## src/rtl/id_stage_latched_if.sv

```systemverilog
// Decode-stage bus: IF/ID decode inputs, WB-stage write ports and the
// ID/EX latch outputs, bundled so the stage and its environment agree on widths.
interface id_stage_latched_if #(
    parameter int XLEN   = 32,
    parameter int REG_AW = 5
);
    // decode side (from IF/ID and control)
    logic [31:0]       ir;
    logic              id_valid;
    logic              sys;
    logic              unsigned_imm;
    logic              reg_dst;
    logic              jr;
    logic              jal;
    logic              stall;
    logic              flush;

    // write-back side
    logic              wb_we;
    logic [REG_AW-1:0] wb_reg;
    logic [XLEN-1:0]   wb_data;
    logic              hi_we;
    logic [XLEN-1:0]   hi_wdata;
    logic              lo_we;
    logic [XLEN-1:0]   lo_wdata;

    // ID/EX latch
    logic              ex_valid;
    logic [XLEN-1:0]   ex_rd1;
    logic [XLEN-1:0]   ex_rd2;
    logic [XLEN-1:0]   ex_imm;
    logic [4:0]        ex_shamt;
    logic [REG_AW-1:0] ex_wbreg;
    logic [XLEN-1:0]   ex_hi;
    logic [XLEN-1:0]   ex_lo;
    logic [XLEN-1:0]   ex_jaddr;

    modport master (
        output ir, id_valid, sys, unsigned_imm, reg_dst, jr, jal, stall, flush,
        output wb_we, wb_reg, wb_data, hi_we, hi_wdata, lo_we, lo_wdata,
        input  ex_valid, ex_rd1, ex_rd2, ex_imm, ex_shamt, ex_wbreg,
        input  ex_hi, ex_lo, ex_jaddr
    );

    modport slave (
        input  ir, id_valid, sys, unsigned_imm, reg_dst, jr, jal, stall, flush,
        input  wb_we, wb_reg, wb_data, hi_we, hi_wdata, lo_we, lo_wdata,
        output ex_valid, ex_rd1, ex_rd2, ex_imm, ex_shamt, ex_wbreg,
        output ex_hi, ex_lo, ex_jaddr
    );
endinterface

```

## src/rtl/id_stage_latched.sv

```systemverilog
// MIPS decode stage: register file and HI/LO with write-first bypass,
// immediate extension, destination / jump-address selection and the
// ID/EX latch (flush beats stall beats load).
module id_stage_latched #(
    parameter int XLEN     = 32,  // >= 32
    parameter int REG_AW   = 5,
    parameter int SYS_R1   = 4,
    parameter int SYS_R2   = 2,
    parameter int LINK_REG = 31   // < 2**REG_AW
) (
    input  logic               clk,
    input  logic               rst_n,
    id_stage_latched_if.slave  bus
);
    localparam int NREG = 2 ** REG_AW;

    typedef logic [REG_AW-1:0] ra_t;

    typedef struct packed {
        logic            valid;
        logic [XLEN-1:0] rd1;
        logic [XLEN-1:0] rd2;
        logic [XLEN-1:0] imm;
        logic [4:0]      shamt;
        ra_t             wbreg;
        logic [XLEN-1:0] hi;
        logic [XLEN-1:0] lo;
        logic [XLEN-1:0] jaddr;
    } ex_t;

    // IR register fields are 5 bits; fit them to the register address width
    function automatic ra_t fit_reg(input logic [4:0] f);
        return ra_t'(f);
    endfunction

    logic [XLEN-1:0] regs [NREG];
    logic [XLEN-1:0] hi_q;
    logic [XLEN-1:0] lo_q;
    ex_t             ex_d;
    ex_t             ex_q;
    ra_t             r1;
    ra_t             r2;
    logic [XLEN-1:0] rd1;
    logic [XLEN-1:0] rd2;

    // opcode bits are decoded upstream into the control inputs
    logic unused_opcode;
    assign unused_opcode = ^bus.ir[31:26];

    assign r1 = bus.sys ? ra_t'(SYS_R1) : fit_reg(bus.ir[25:21]);
    assign r2 = bus.sys ? ra_t'(SYS_R2) : fit_reg(bus.ir[20:16]);

    // register array; entry 0 is never written so it stays at its reset value
    always_ff @(posedge clk or negedge rst_n) begin
        if (!rst_n) begin
            for (int i = 0; i < NREG; i++) regs[i] <= '0;
        end else if (bus.wb_we && bus.wb_reg != '0) begin
            regs[bus.wb_reg] <= bus.wb_data;
        end
    end

    // HI/LO update independently of stall/flush
    always_ff @(posedge clk or negedge rst_n) begin
        if (!rst_n) begin
            hi_q <= '0;
            lo_q <= '0;
        end else begin
            if (bus.hi_we) hi_q <= bus.hi_wdata;
            if (bus.lo_we) lo_q <= bus.lo_wdata;
        end
    end

    // read port 1: r0 is hard zero, otherwise write-first bypass
    always_comb begin
        rd1 = '0;
        if (r1 != '0) begin
            if (bus.wb_we && bus.wb_reg == r1) rd1 = bus.wb_data;
            else                               rd1 = regs[r1];
        end
    end

    // read port 2: same rules as port 1
    always_comb begin
        rd2 = '0;
        if (r2 != '0) begin
            if (bus.wb_we && bus.wb_reg == r2) rd2 = bus.wb_data;
            else                               rd2 = regs[r2];
        end
    end

    // next ID/EX contents; fields are built even for invalid instructions
    always_comb begin
        ex_d       = '0;
        ex_d.valid = bus.id_valid;
        ex_d.rd1   = rd1;
        ex_d.rd2   = rd2;
        ex_d.shamt = bus.ir[10:6];
        ex_d.hi    = bus.hi_we ? bus.hi_wdata : hi_q;
        ex_d.lo    = bus.lo_we ? bus.lo_wdata : lo_q;
        if (bus.unsigned_imm) ex_d.imm = XLEN'(bus.ir[15:0]);
        else                  ex_d.imm = {{(XLEN-16){bus.ir[15]}}, bus.ir[15:0]};
        if (bus.jal)          ex_d.wbreg = ra_t'(LINK_REG);
        else if (bus.reg_dst) ex_d.wbreg = fit_reg(bus.ir[15:11]);
        else                  ex_d.wbreg = fit_reg(bus.ir[20:16]);
        ex_d.jaddr = bus.jr ? rd1 : XLEN'(bus.ir[25:0]);
    end

    // ID/EX latch: a held latch keeps its captured (bypassed) operands;
    // later writes to those sources are handled by EX forwarding
    always_ff @(posedge clk or negedge rst_n) begin
        if (!rst_n)          ex_q <= '0;
        else if (bus.flush)  ex_q <= '0;
        else if (!bus.stall) ex_q <= ex_d;
    end

    assign bus.ex_valid = ex_q.valid;
    assign bus.ex_rd1   = ex_q.rd1;
    assign bus.ex_rd2   = ex_q.rd2;
    assign bus.ex_imm   = ex_q.imm;
    assign bus.ex_shamt = ex_q.shamt;
    assign bus.ex_wbreg = ex_q.wbreg;
    assign bus.ex_hi    = ex_q.hi;
    assign bus.ex_lo    = ex_q.lo;
    assign bus.ex_jaddr = ex_q.jaddr;

endmodule
```

## src/flat_wrapper.sv

```systemverilog
// flat-port wrapper written by rule: the top's interface ports become plain ports
module id_stage_latched_flat 
#(
    parameter int XLEN     = 32,          
    parameter int REG_AW   = 5,
    parameter int SYS_R1   = 4,
    parameter int SYS_R2   = 2,
    parameter int LINK_REG = 31                 
)
  (clk, rst_n, bus_ir, bus_id_valid, bus_sys, bus_unsigned_imm, bus_reg_dst, bus_jr, bus_jal, bus_stall, bus_flush, bus_wb_we, bus_wb_reg, bus_wb_data, bus_hi_we, bus_hi_wdata, bus_lo_we, bus_lo_wdata, bus_ex_valid, bus_ex_rd1, bus_ex_rd2, bus_ex_imm, bus_ex_shamt, bus_ex_wbreg, bus_ex_hi, bus_ex_lo, bus_ex_jaddr);
  id_stage_latched_if #(.XLEN(XLEN), .REG_AW(REG_AW)) bus_i ();
  input  logic clk;
  input  logic rst_n;
  input wire logic [$bits(bus_i.ir)-1:0] bus_ir;
  input wire logic [$bits(bus_i.id_valid)-1:0] bus_id_valid;
  input wire logic [$bits(bus_i.sys)-1:0] bus_sys;
  input wire logic [$bits(bus_i.unsigned_imm)-1:0] bus_unsigned_imm;
  input wire logic [$bits(bus_i.reg_dst)-1:0] bus_reg_dst;
  input wire logic [$bits(bus_i.jr)-1:0] bus_jr;
  input wire logic [$bits(bus_i.jal)-1:0] bus_jal;
  input wire logic [$bits(bus_i.stall)-1:0] bus_stall;
  input wire logic [$bits(bus_i.flush)-1:0] bus_flush;
  input wire logic [$bits(bus_i.wb_we)-1:0] bus_wb_we;
  input wire logic [$bits(bus_i.wb_reg)-1:0] bus_wb_reg;
  input wire logic [$bits(bus_i.wb_data)-1:0] bus_wb_data;
  input wire logic [$bits(bus_i.hi_we)-1:0] bus_hi_we;
  input wire logic [$bits(bus_i.hi_wdata)-1:0] bus_hi_wdata;
  input wire logic [$bits(bus_i.lo_we)-1:0] bus_lo_we;
  input wire logic [$bits(bus_i.lo_wdata)-1:0] bus_lo_wdata;
  output wire logic [$bits(bus_i.ex_valid)-1:0] bus_ex_valid;
  output wire logic [$bits(bus_i.ex_rd1)-1:0] bus_ex_rd1;
  output wire logic [$bits(bus_i.ex_rd2)-1:0] bus_ex_rd2;
  output wire logic [$bits(bus_i.ex_imm)-1:0] bus_ex_imm;
  output wire logic [$bits(bus_i.ex_shamt)-1:0] bus_ex_shamt;
  output wire logic [$bits(bus_i.ex_wbreg)-1:0] bus_ex_wbreg;
  output wire logic [$bits(bus_i.ex_hi)-1:0] bus_ex_hi;
  output wire logic [$bits(bus_i.ex_lo)-1:0] bus_ex_lo;
  output wire logic [$bits(bus_i.ex_jaddr)-1:0] bus_ex_jaddr;
  assign bus_i.ir = bus_ir;
  assign bus_i.id_valid = bus_id_valid;
  assign bus_i.sys = bus_sys;
  assign bus_i.unsigned_imm = bus_unsigned_imm;
  assign bus_i.reg_dst = bus_reg_dst;
  assign bus_i.jr = bus_jr;
  assign bus_i.jal = bus_jal;
  assign bus_i.stall = bus_stall;
  assign bus_i.flush = bus_flush;
  assign bus_i.wb_we = bus_wb_we;
  assign bus_i.wb_reg = bus_wb_reg;
  assign bus_i.wb_data = bus_wb_data;
  assign bus_i.hi_we = bus_hi_we;
  assign bus_i.hi_wdata = bus_hi_wdata;
  assign bus_i.lo_we = bus_lo_we;
  assign bus_i.lo_wdata = bus_lo_wdata;
  assign bus_ex_valid = bus_i.ex_valid;
  assign bus_ex_rd1 = bus_i.ex_rd1;
  assign bus_ex_rd2 = bus_i.ex_rd2;
  assign bus_ex_imm = bus_i.ex_imm;
  assign bus_ex_shamt = bus_i.ex_shamt;
  assign bus_ex_wbreg = bus_i.ex_wbreg;
  assign bus_ex_hi = bus_i.ex_hi;
  assign bus_ex_lo = bus_i.ex_lo;
  assign bus_ex_jaddr = bus_i.ex_jaddr;
  id_stage_latched #(.XLEN(XLEN), .REG_AW(REG_AW), .SYS_R1(SYS_R1), .SYS_R2(SYS_R2), .LINK_REG(LINK_REG)) u_core (.clk(clk), .rst_n(rst_n), .bus(bus_i));
endmodule
```

## config.mk

```make
export PLATFORM = ihp-sg13g2
export DESIGN_NAME = id_stage_latched_flat
export DESIGN_NICKNAME = d
export VERILOG_FILES = /design/src/rtl/id_stage_latched_if.sv /design/src/rtl/id_stage_latched.sv /design/src/flat_wrapper.sv
export SDC_FILE = /design/constraint.sdc
export NUM_CORES = 2
export LEC_CHECK = 0
export ABC_AREA = 0
export BUFFER_PORTS_ARGS = -buffer_cell sg13g2_buf_4
export CAP_MARGIN = 5
export CORE_UTILIZATION = 50
export CTS_CLUSTER_SIZE = 6
export DETAILED_ROUTE_END_ITERATION = 12
export PLACE_DENSITY = 0.72
export RECOVER_POWER = 100
export SYNTH_ARGS = -nofsm -noshare
export SYNTH_HDL_FRONTEND = slang
export SYNTH_SLANG_ARGS = --single-unit
```

## constraint.sdc

```tcl
create_clock -name clk -period 1.25 [get_ports clk]
set_input_delay 0.0625 -clock clk [delete_from_list [all_inputs] [get_ports clk]]
set_output_delay 0.0625 -clock clk [all_outputs]
set_load 0.05 [all_outputs]
```

# --- Word-level counts from Yosys, hierarchy flattened ---
# Cells that the tools add are included.
classes:
  n_bitwise: 3
  eq_ne: 3
  magnitude_cmp: 4
  muxes: 23
  n_reduce_logical: 7
op_table:
  columns: ["operator", "n"]
  rows:
  - ["bitwise mux 1024 bit", 1]
  - ["two-way mux 32 bit", 13]
  - ["two-way mux 203 bit", 2]
  - ["binary-select mux 32 bit (select 5 bit)", 2]
  - ["demux 32 bit (select 5 bit)", 1]
  - ["two-way mux 5 bit", 4]
  - ["greater-or-equal comparator 6 bit, second input constant", 3]
  - ["inverter 5 -> 6 bit", 3]
  - ["nonzero test 5 bit", 3]
  - ["equality test 5 bit", 2]
  - ["< comparator 6 x 1 -> 1 bit, second input constant", 1]
  - ["logical AND 1 bit", 4]
  - ["inequality test 2 x 1 -> 1 bit, second input constant", 1]
word_totals:
  elab_cells: 83
  out_inout_bits: 203
  register_bits: 1291
  input_bits: 146

# --- Longest topological paths before layout ---
logic_depth:
  depth_word: 10
  depth_mapped: 12
  depth_no_buf: 7

# --- Worst setup path after synthesis ---
# No wires, ideal clock.
synth_timing:
  path_type: "input to register"
  start: "input port bus_ir[18]"
  end: "register u_core.ex_q, in the netlist u_core.bus.ex_rd2[18]"
  path_buffers: 4
  arrival_ps: 1122
  cell_stages: 8
  required_time_ps: 1125
  slack_ps: 3
  path_cell_list: "buf_4 -> buf_8 -> buf_4 -> buf_4 -> mux4_1 -> mux2_1 -> a221oi_1 -> o21ai_1"
synth_between:
  elab_chain_cells: 9
synth_rtl:
  columns: ["item", "line", "source"]
  rows:
  - ["start, declared", "flat_wrapper.sv:14", "input wire logic [$bits(bus_i.ir)-1:0] bus_ir;"]
  - ["two-way mux 5 bit (*)", "id_stage_latched.sv:51", "assign r2 = bus.sys ? ra_t'(SYS_R2) : fit_reg(bus.ir[20:16]);"]
  - ["inverter 5 -> 6 bit (implied by the code)", "id_stage_latched.sv:87", "else rd2 = regs[r2];"]
  - ["binary-select mux 32 bit (select 5 bit)", "id_stage_latched.sv:87", null]
  - ["two-way mux 32 bit (implied by the code) (2 in series)", "id_stage_latched.sv:87", null]
  - ["two-way mux 32 bit", "id_stage_latched.sv:86", "if (bus.wb_we && bus.wb_reg == r2) rd2 = bus.wb_data;"]
  - ["two-way mux 32 bit (*)", "id_stage_latched.sv:85", "if (r2 != '0) begin"]
  - ["two-way mux 203 bit (*)", "id_stage_latched.sv:113", "else if (!bus.stall) ex_q <= ex_d;"]
  - ["two-way mux 203 bit (*)", "id_stage_latched.sv:112", "else if (bus.flush) ex_q <= '0;"]
  - ["end signal, assigned", "id_stage_latched.sv:111", "if (!rst_n) ex_q <= '0;"]
  - ["end signal, assigned", "id_stage_latched.sv:112", null]
  - ["end signal, assigned", "id_stage_latched.sv:113", null]
  - ["end, declared", "id_stage_latched.sv:40", "ex_t ex_q;"]
# Every way passes the cells marked *; elsewhere a longest branch is shown, timed or not. The select of a mux whose other input is x is not followed.
# A chain may end at the register's enable or synchronous reset.

# --- Worst setup path after layout ---
layout_timing:
  start: "input port bus_stall"
  end: "register u_core.ex_q, in the netlist u_core.bus.ex_wbreg[4]"
layout_between:
  elab_chain_cells: 1
layout_rtl:
  columns: ["item", "line", "source"]
  rows:
  - ["start, declared", "flat_wrapper.sv:21", "input wire logic [$bits(bus_i.stall)-1:0] bus_stall;"]
  - ["inequality test 2 x 1 -> 1 bit (no line)", null, null]
# No other way between the ends.

==> out/metrics.yaml <==
status: "complete, but fails checks"
failed_checks: "max-fanout violations, negative setup slack"
cp-end-kind: "register"
area_growth_pct: 23.8
finalCoreUtilization_pct: 62.5
ctsRootBufferMaster: "buf_16"
totalWireLength_um: 397000
synth_comb_area_leader: "multiplexers"
path_cells: "dlygate4sd3_1 > buf_1 > inv_2 > buf_8 > buf_4 > buf_2 > o21ai_1 > dlygate4sd3_1 > a21oi_1"
route.metal3.wl_um: 181000
synth_cells: 6079
htreeDepth: 5
power_density_mw_per_mm2: 849
die_w_um: 530
crit_top_cell: "dlygate4sd3_1"
nWellTaps: 0
grt_util_all_layers_pct: 17.6
synthSimpleGateAreaFrac_pct: 7.83
avgSynthCellArea_um2: 20.2
fin_skew_ns: 0.0146
relSlewSlack_pct: 78.1
critPathKind: "input port to register"
synth_ff_type: "dfrbpq_1"
cts.clk_slew.worst_paths_ns: 0.02
synth-compound-area-share_pct: 12.5
cts.sinks: 1239
vdd_ir_drop_max_mv: 22.9
place.gp.congestion: 0.583
rsz0062_at_grt: "yes"
drtIter0Drc: 6734
die-area_mm2: 0.281
yosysSeqAreaShare_pct: 49.5
synthXorXnorAreaFrac_pct: 0.0710
crit_required_ns: 1.54
core_area_mm2: 0.243
leakagePower_nw: 7130
hold_path_class: "input port to register"
layout-drive-gt1-share_pct: 15.5
num-fill-cells: 11200
drv_slew: 0
slowest_stage: "dlygate4sd3_1"
synthMuxAreaShare_pct: 22.3
wire_per_inst_um: 50.3
dpl_cell_area_mm2: 0.141
fin_ws_ns: -0.265
syn_nets: 6225
netlist_area_mm2: 0.123
ys_types: 38
num_rows: 130
drc: 0
pwr-share-clk_pct: 35.5
clk_latency_ns: 0.44
vias_per_cell: 7.93
period_minus_slack_ns: 1.51
p_int_mw: 103
crit_fanout: 8
p_comb_share_pct: 13.2
initial_utilization_pct: 50.5
num_vias: 62600
metal2Wirelength_um: 167000
dr.pass1.iters: 5
numPortBuffers: 342
path_buf_inv: 7
timing.fmax_ghz: 0.660
grt_overflow_total: 0
maxCapViolations: 0
clockBufferDepth: 4
drv_fanout: 1
metal4WireLength_um: 44900
period_share_pct: 121
crit_family: "buffers and inverters"
boundaryPins: 349
p_sw_mw: 26.4
fin_area_mm2: 0.152
seqPwrFrac_pct: 51.3
ys_warn_count: 1
fp.dieH_um: 530
finalHoldViolations: 0
antenna_found_initial: 6
start_kind: "input port"
cts_tree: "done"
final_antenna_net_count: 0
grt_max_degree: 17
grt_pass1_vias: 59600
switching_share_pct: 20.5
cp_slowest_stage_delay_ns: 0.41
num-nets-final: 8024
setup_viol: 554
ys_ff_latch: 1239
place.detailed.hpwl_um: 293000
holdWs_ns: 0.164
tightest_slew_ns: 0.550
cp.arrival_ns: 1.81
grt_pass1_wl_um: 550000
numCtsBuffers: 256
==> tightest hold or removal path, stage by stage <==
cell and delay, ns:
buf_4 0.08, nand4_1 0.07, nor4_2 0.06, buf_4 0.12, a22oi_1 0.11, o21ai_1 0.06
==> area by class of cell <==
type	count	area (um^2)	share of cell area [%]
multi-input cells	4020	52500	34.6
inverters	88	488	0.321
flip-flops and latches	1239	60800	40.0
diodes	1	5.44	0.00358
repair buffers	2273	25800	17.0
clock buffers	272	12300	8.11
==> path summary, 6_finish.rpt <==
path,start,end,slack (ns),depth (start not counted)
max in group asynchronous,rst_n,u_core.regs[370]$_DFFE_PN0P_,-0.05,5
min in group asynchronous,rst_n,u_core.regs[845]$_DFFE_PN0P_,0.50,3
max reg2reg,u_core.regs[906]$_DFFE_PN0P_,u_core.bus.ex_jaddr[10]$_DFFE_PN0P_,-0.15,8
min,bus_wb_we,u_core.bus.ex_rd2[26]$_DFFE_PN0P_,0.16,6
max,bus_stall,u_core.bus.ex_wbreg[4]$_DFFE_PN0P_,-0.26,9
min reg2reg,u_core.bus.ex_rd1[24]$_DFFE_PN0P_,u_core.bus.ex_rd1[24]$_DFFE_PN0P_,0.28,2
==> registers in the layout, summed over array words and instances, names as in the netlist, 5 cells and up <==
name / flops
u_core.regs: 992
u_core.bus.ex_hi: 32
u_core.bus.ex_jaddr: 32
u_core.bus.ex_lo: 32
u_core.bus.ex_rd1: 32
u_core.bus.ex_rd2: 32
u_core.hi_q: 32
u_core.lo_q: 32
u_core.bus.ex_imm: 13
u_core.bus.ex_wbreg: 5
==> per-layer routing <==
metal	vias to the layer above	track usage (%)	part of all wire, %
Metal1	26900	-	-
Metal2	30500	39.3	42
Metal4	250	2.76	11
Metal3	4977	28.9	46
Metal5	-	0.358	0.97
==> synth_stat cells, types with 3 or more instances <==
| library cell | instances | area (um^2) |
|---|---|---|
| nor2_1 | 171 | 1240 |
| inv_1 | 86 | 468 |
| xnor2_1 | 6 | 87.1 |
| buf_16 | 13 | 590 |
| buf_2 | 245 | 2220 |
| a221oi_1 | 267 | 3880 |
| nand3b_1 | 3 | 38.1 |
| nand2_1 | 402 | 2920 |
| dfrbpq_1 | 1239 | 60700 |
| o21ai_1 | 360 | 3270 |
| buf_4 | 151 | 2190 |
| mux4_1 | 100 | 3810 |
| buf_1 | 217 | 1570 |
| nor3_1 | 57 | 517 |
| or2_1 | 10 | 90.7 |
| or3_1 | 3 | 38.1 |
| buf_8 | 106 | 2500 |
| and4_1 | 3 | 43.5 |
| nand2b_1 | 91 | 826 |
| a22oi_1 | 297 | 3220 |
| nor2b_2 | 10 | 127 |
| nand4_1 | 27 | 294 |
| a21oi_1 | 510 | 4630 |
| and2_1 | 223 | 2020 |
| a21o_1 | 25 | 318 |
| nor2b_1 | 31 | 281 |
| mux2_1 | 1300 | 23600 |
| nand3_1 | 110 | 998 |
==> repair_timing <==
action / 4_1_cts / 5_1_grt
endpoints found under the hold margin: 759 / 0
setup buffers: 14 / 13
endpoints found under the setup margin: 32 / 63
hold buffers: 185 / 0
resized for setup: 23 / 64
pin swaps: 56 / 51
==> logic make-up (layout without fill, tap and decap cells) <==
| kind of cell | count (synthesis) | in the layout |
|---|---|---|
| and+or+nand+nor | 1153 | 1153 |
| other | 0 | 1 |
| AOI/OAI and AO/OA | 1461 | 1461 |
| buffers and inverters | 820 | 2633 |
| DFF | 1239 | 1239 |
| xor gates and xnor gates | 6 | 6 |
| muxes | 1400 | 1400 |
==> power groups by stage <==
stage	sequential, mW	combinational (mW)	clock [mW]
6_report	66.2	17.0	45.9
5_1_grt	66.5	17.9	46.9
4_1_cts	65.9	16.8	45.2
3_5_place_dp	66.2	16.1	0
3_3_place_gp	66.0	15.8	0
2_1_floorplan	65.4	9.81	0
==> per-stage QoR <==
step | setup slack (ns) | power, mW | TNS [ns] | std cells
floorplan | 0.00333 | 75.2 | 0 | 6079
global placement | -0.840 | 81.8 | -108.86 | 7414
detailed placement | -0.864 | 82.3 | -121.96 | 7414
CTS | -0.167 | 128 | -0.707 | 7879
global route | -0.185 | 131 | -15.33 | 7893
finish | -0.265 | 129 | -31.97 | 7893
==> layout by cell type, fill, tap and decap left out, drive strengths merged, types with 185 or more instances in the layout <==
cell | synthesis | layout
dlygate4sd3 | 0 | 185
a21oi | 512 | 512
a22oi | 297 | 297
and2 | 223 | 223
buf | 732 | 2360
dfrbpq | 1239 | 1239
a221oi | 267 | 267
mux2 | 1300 | 1300
nand2 | 404 | 404
o21ai | 360 | 360
(Power assumes the default switching activity.)
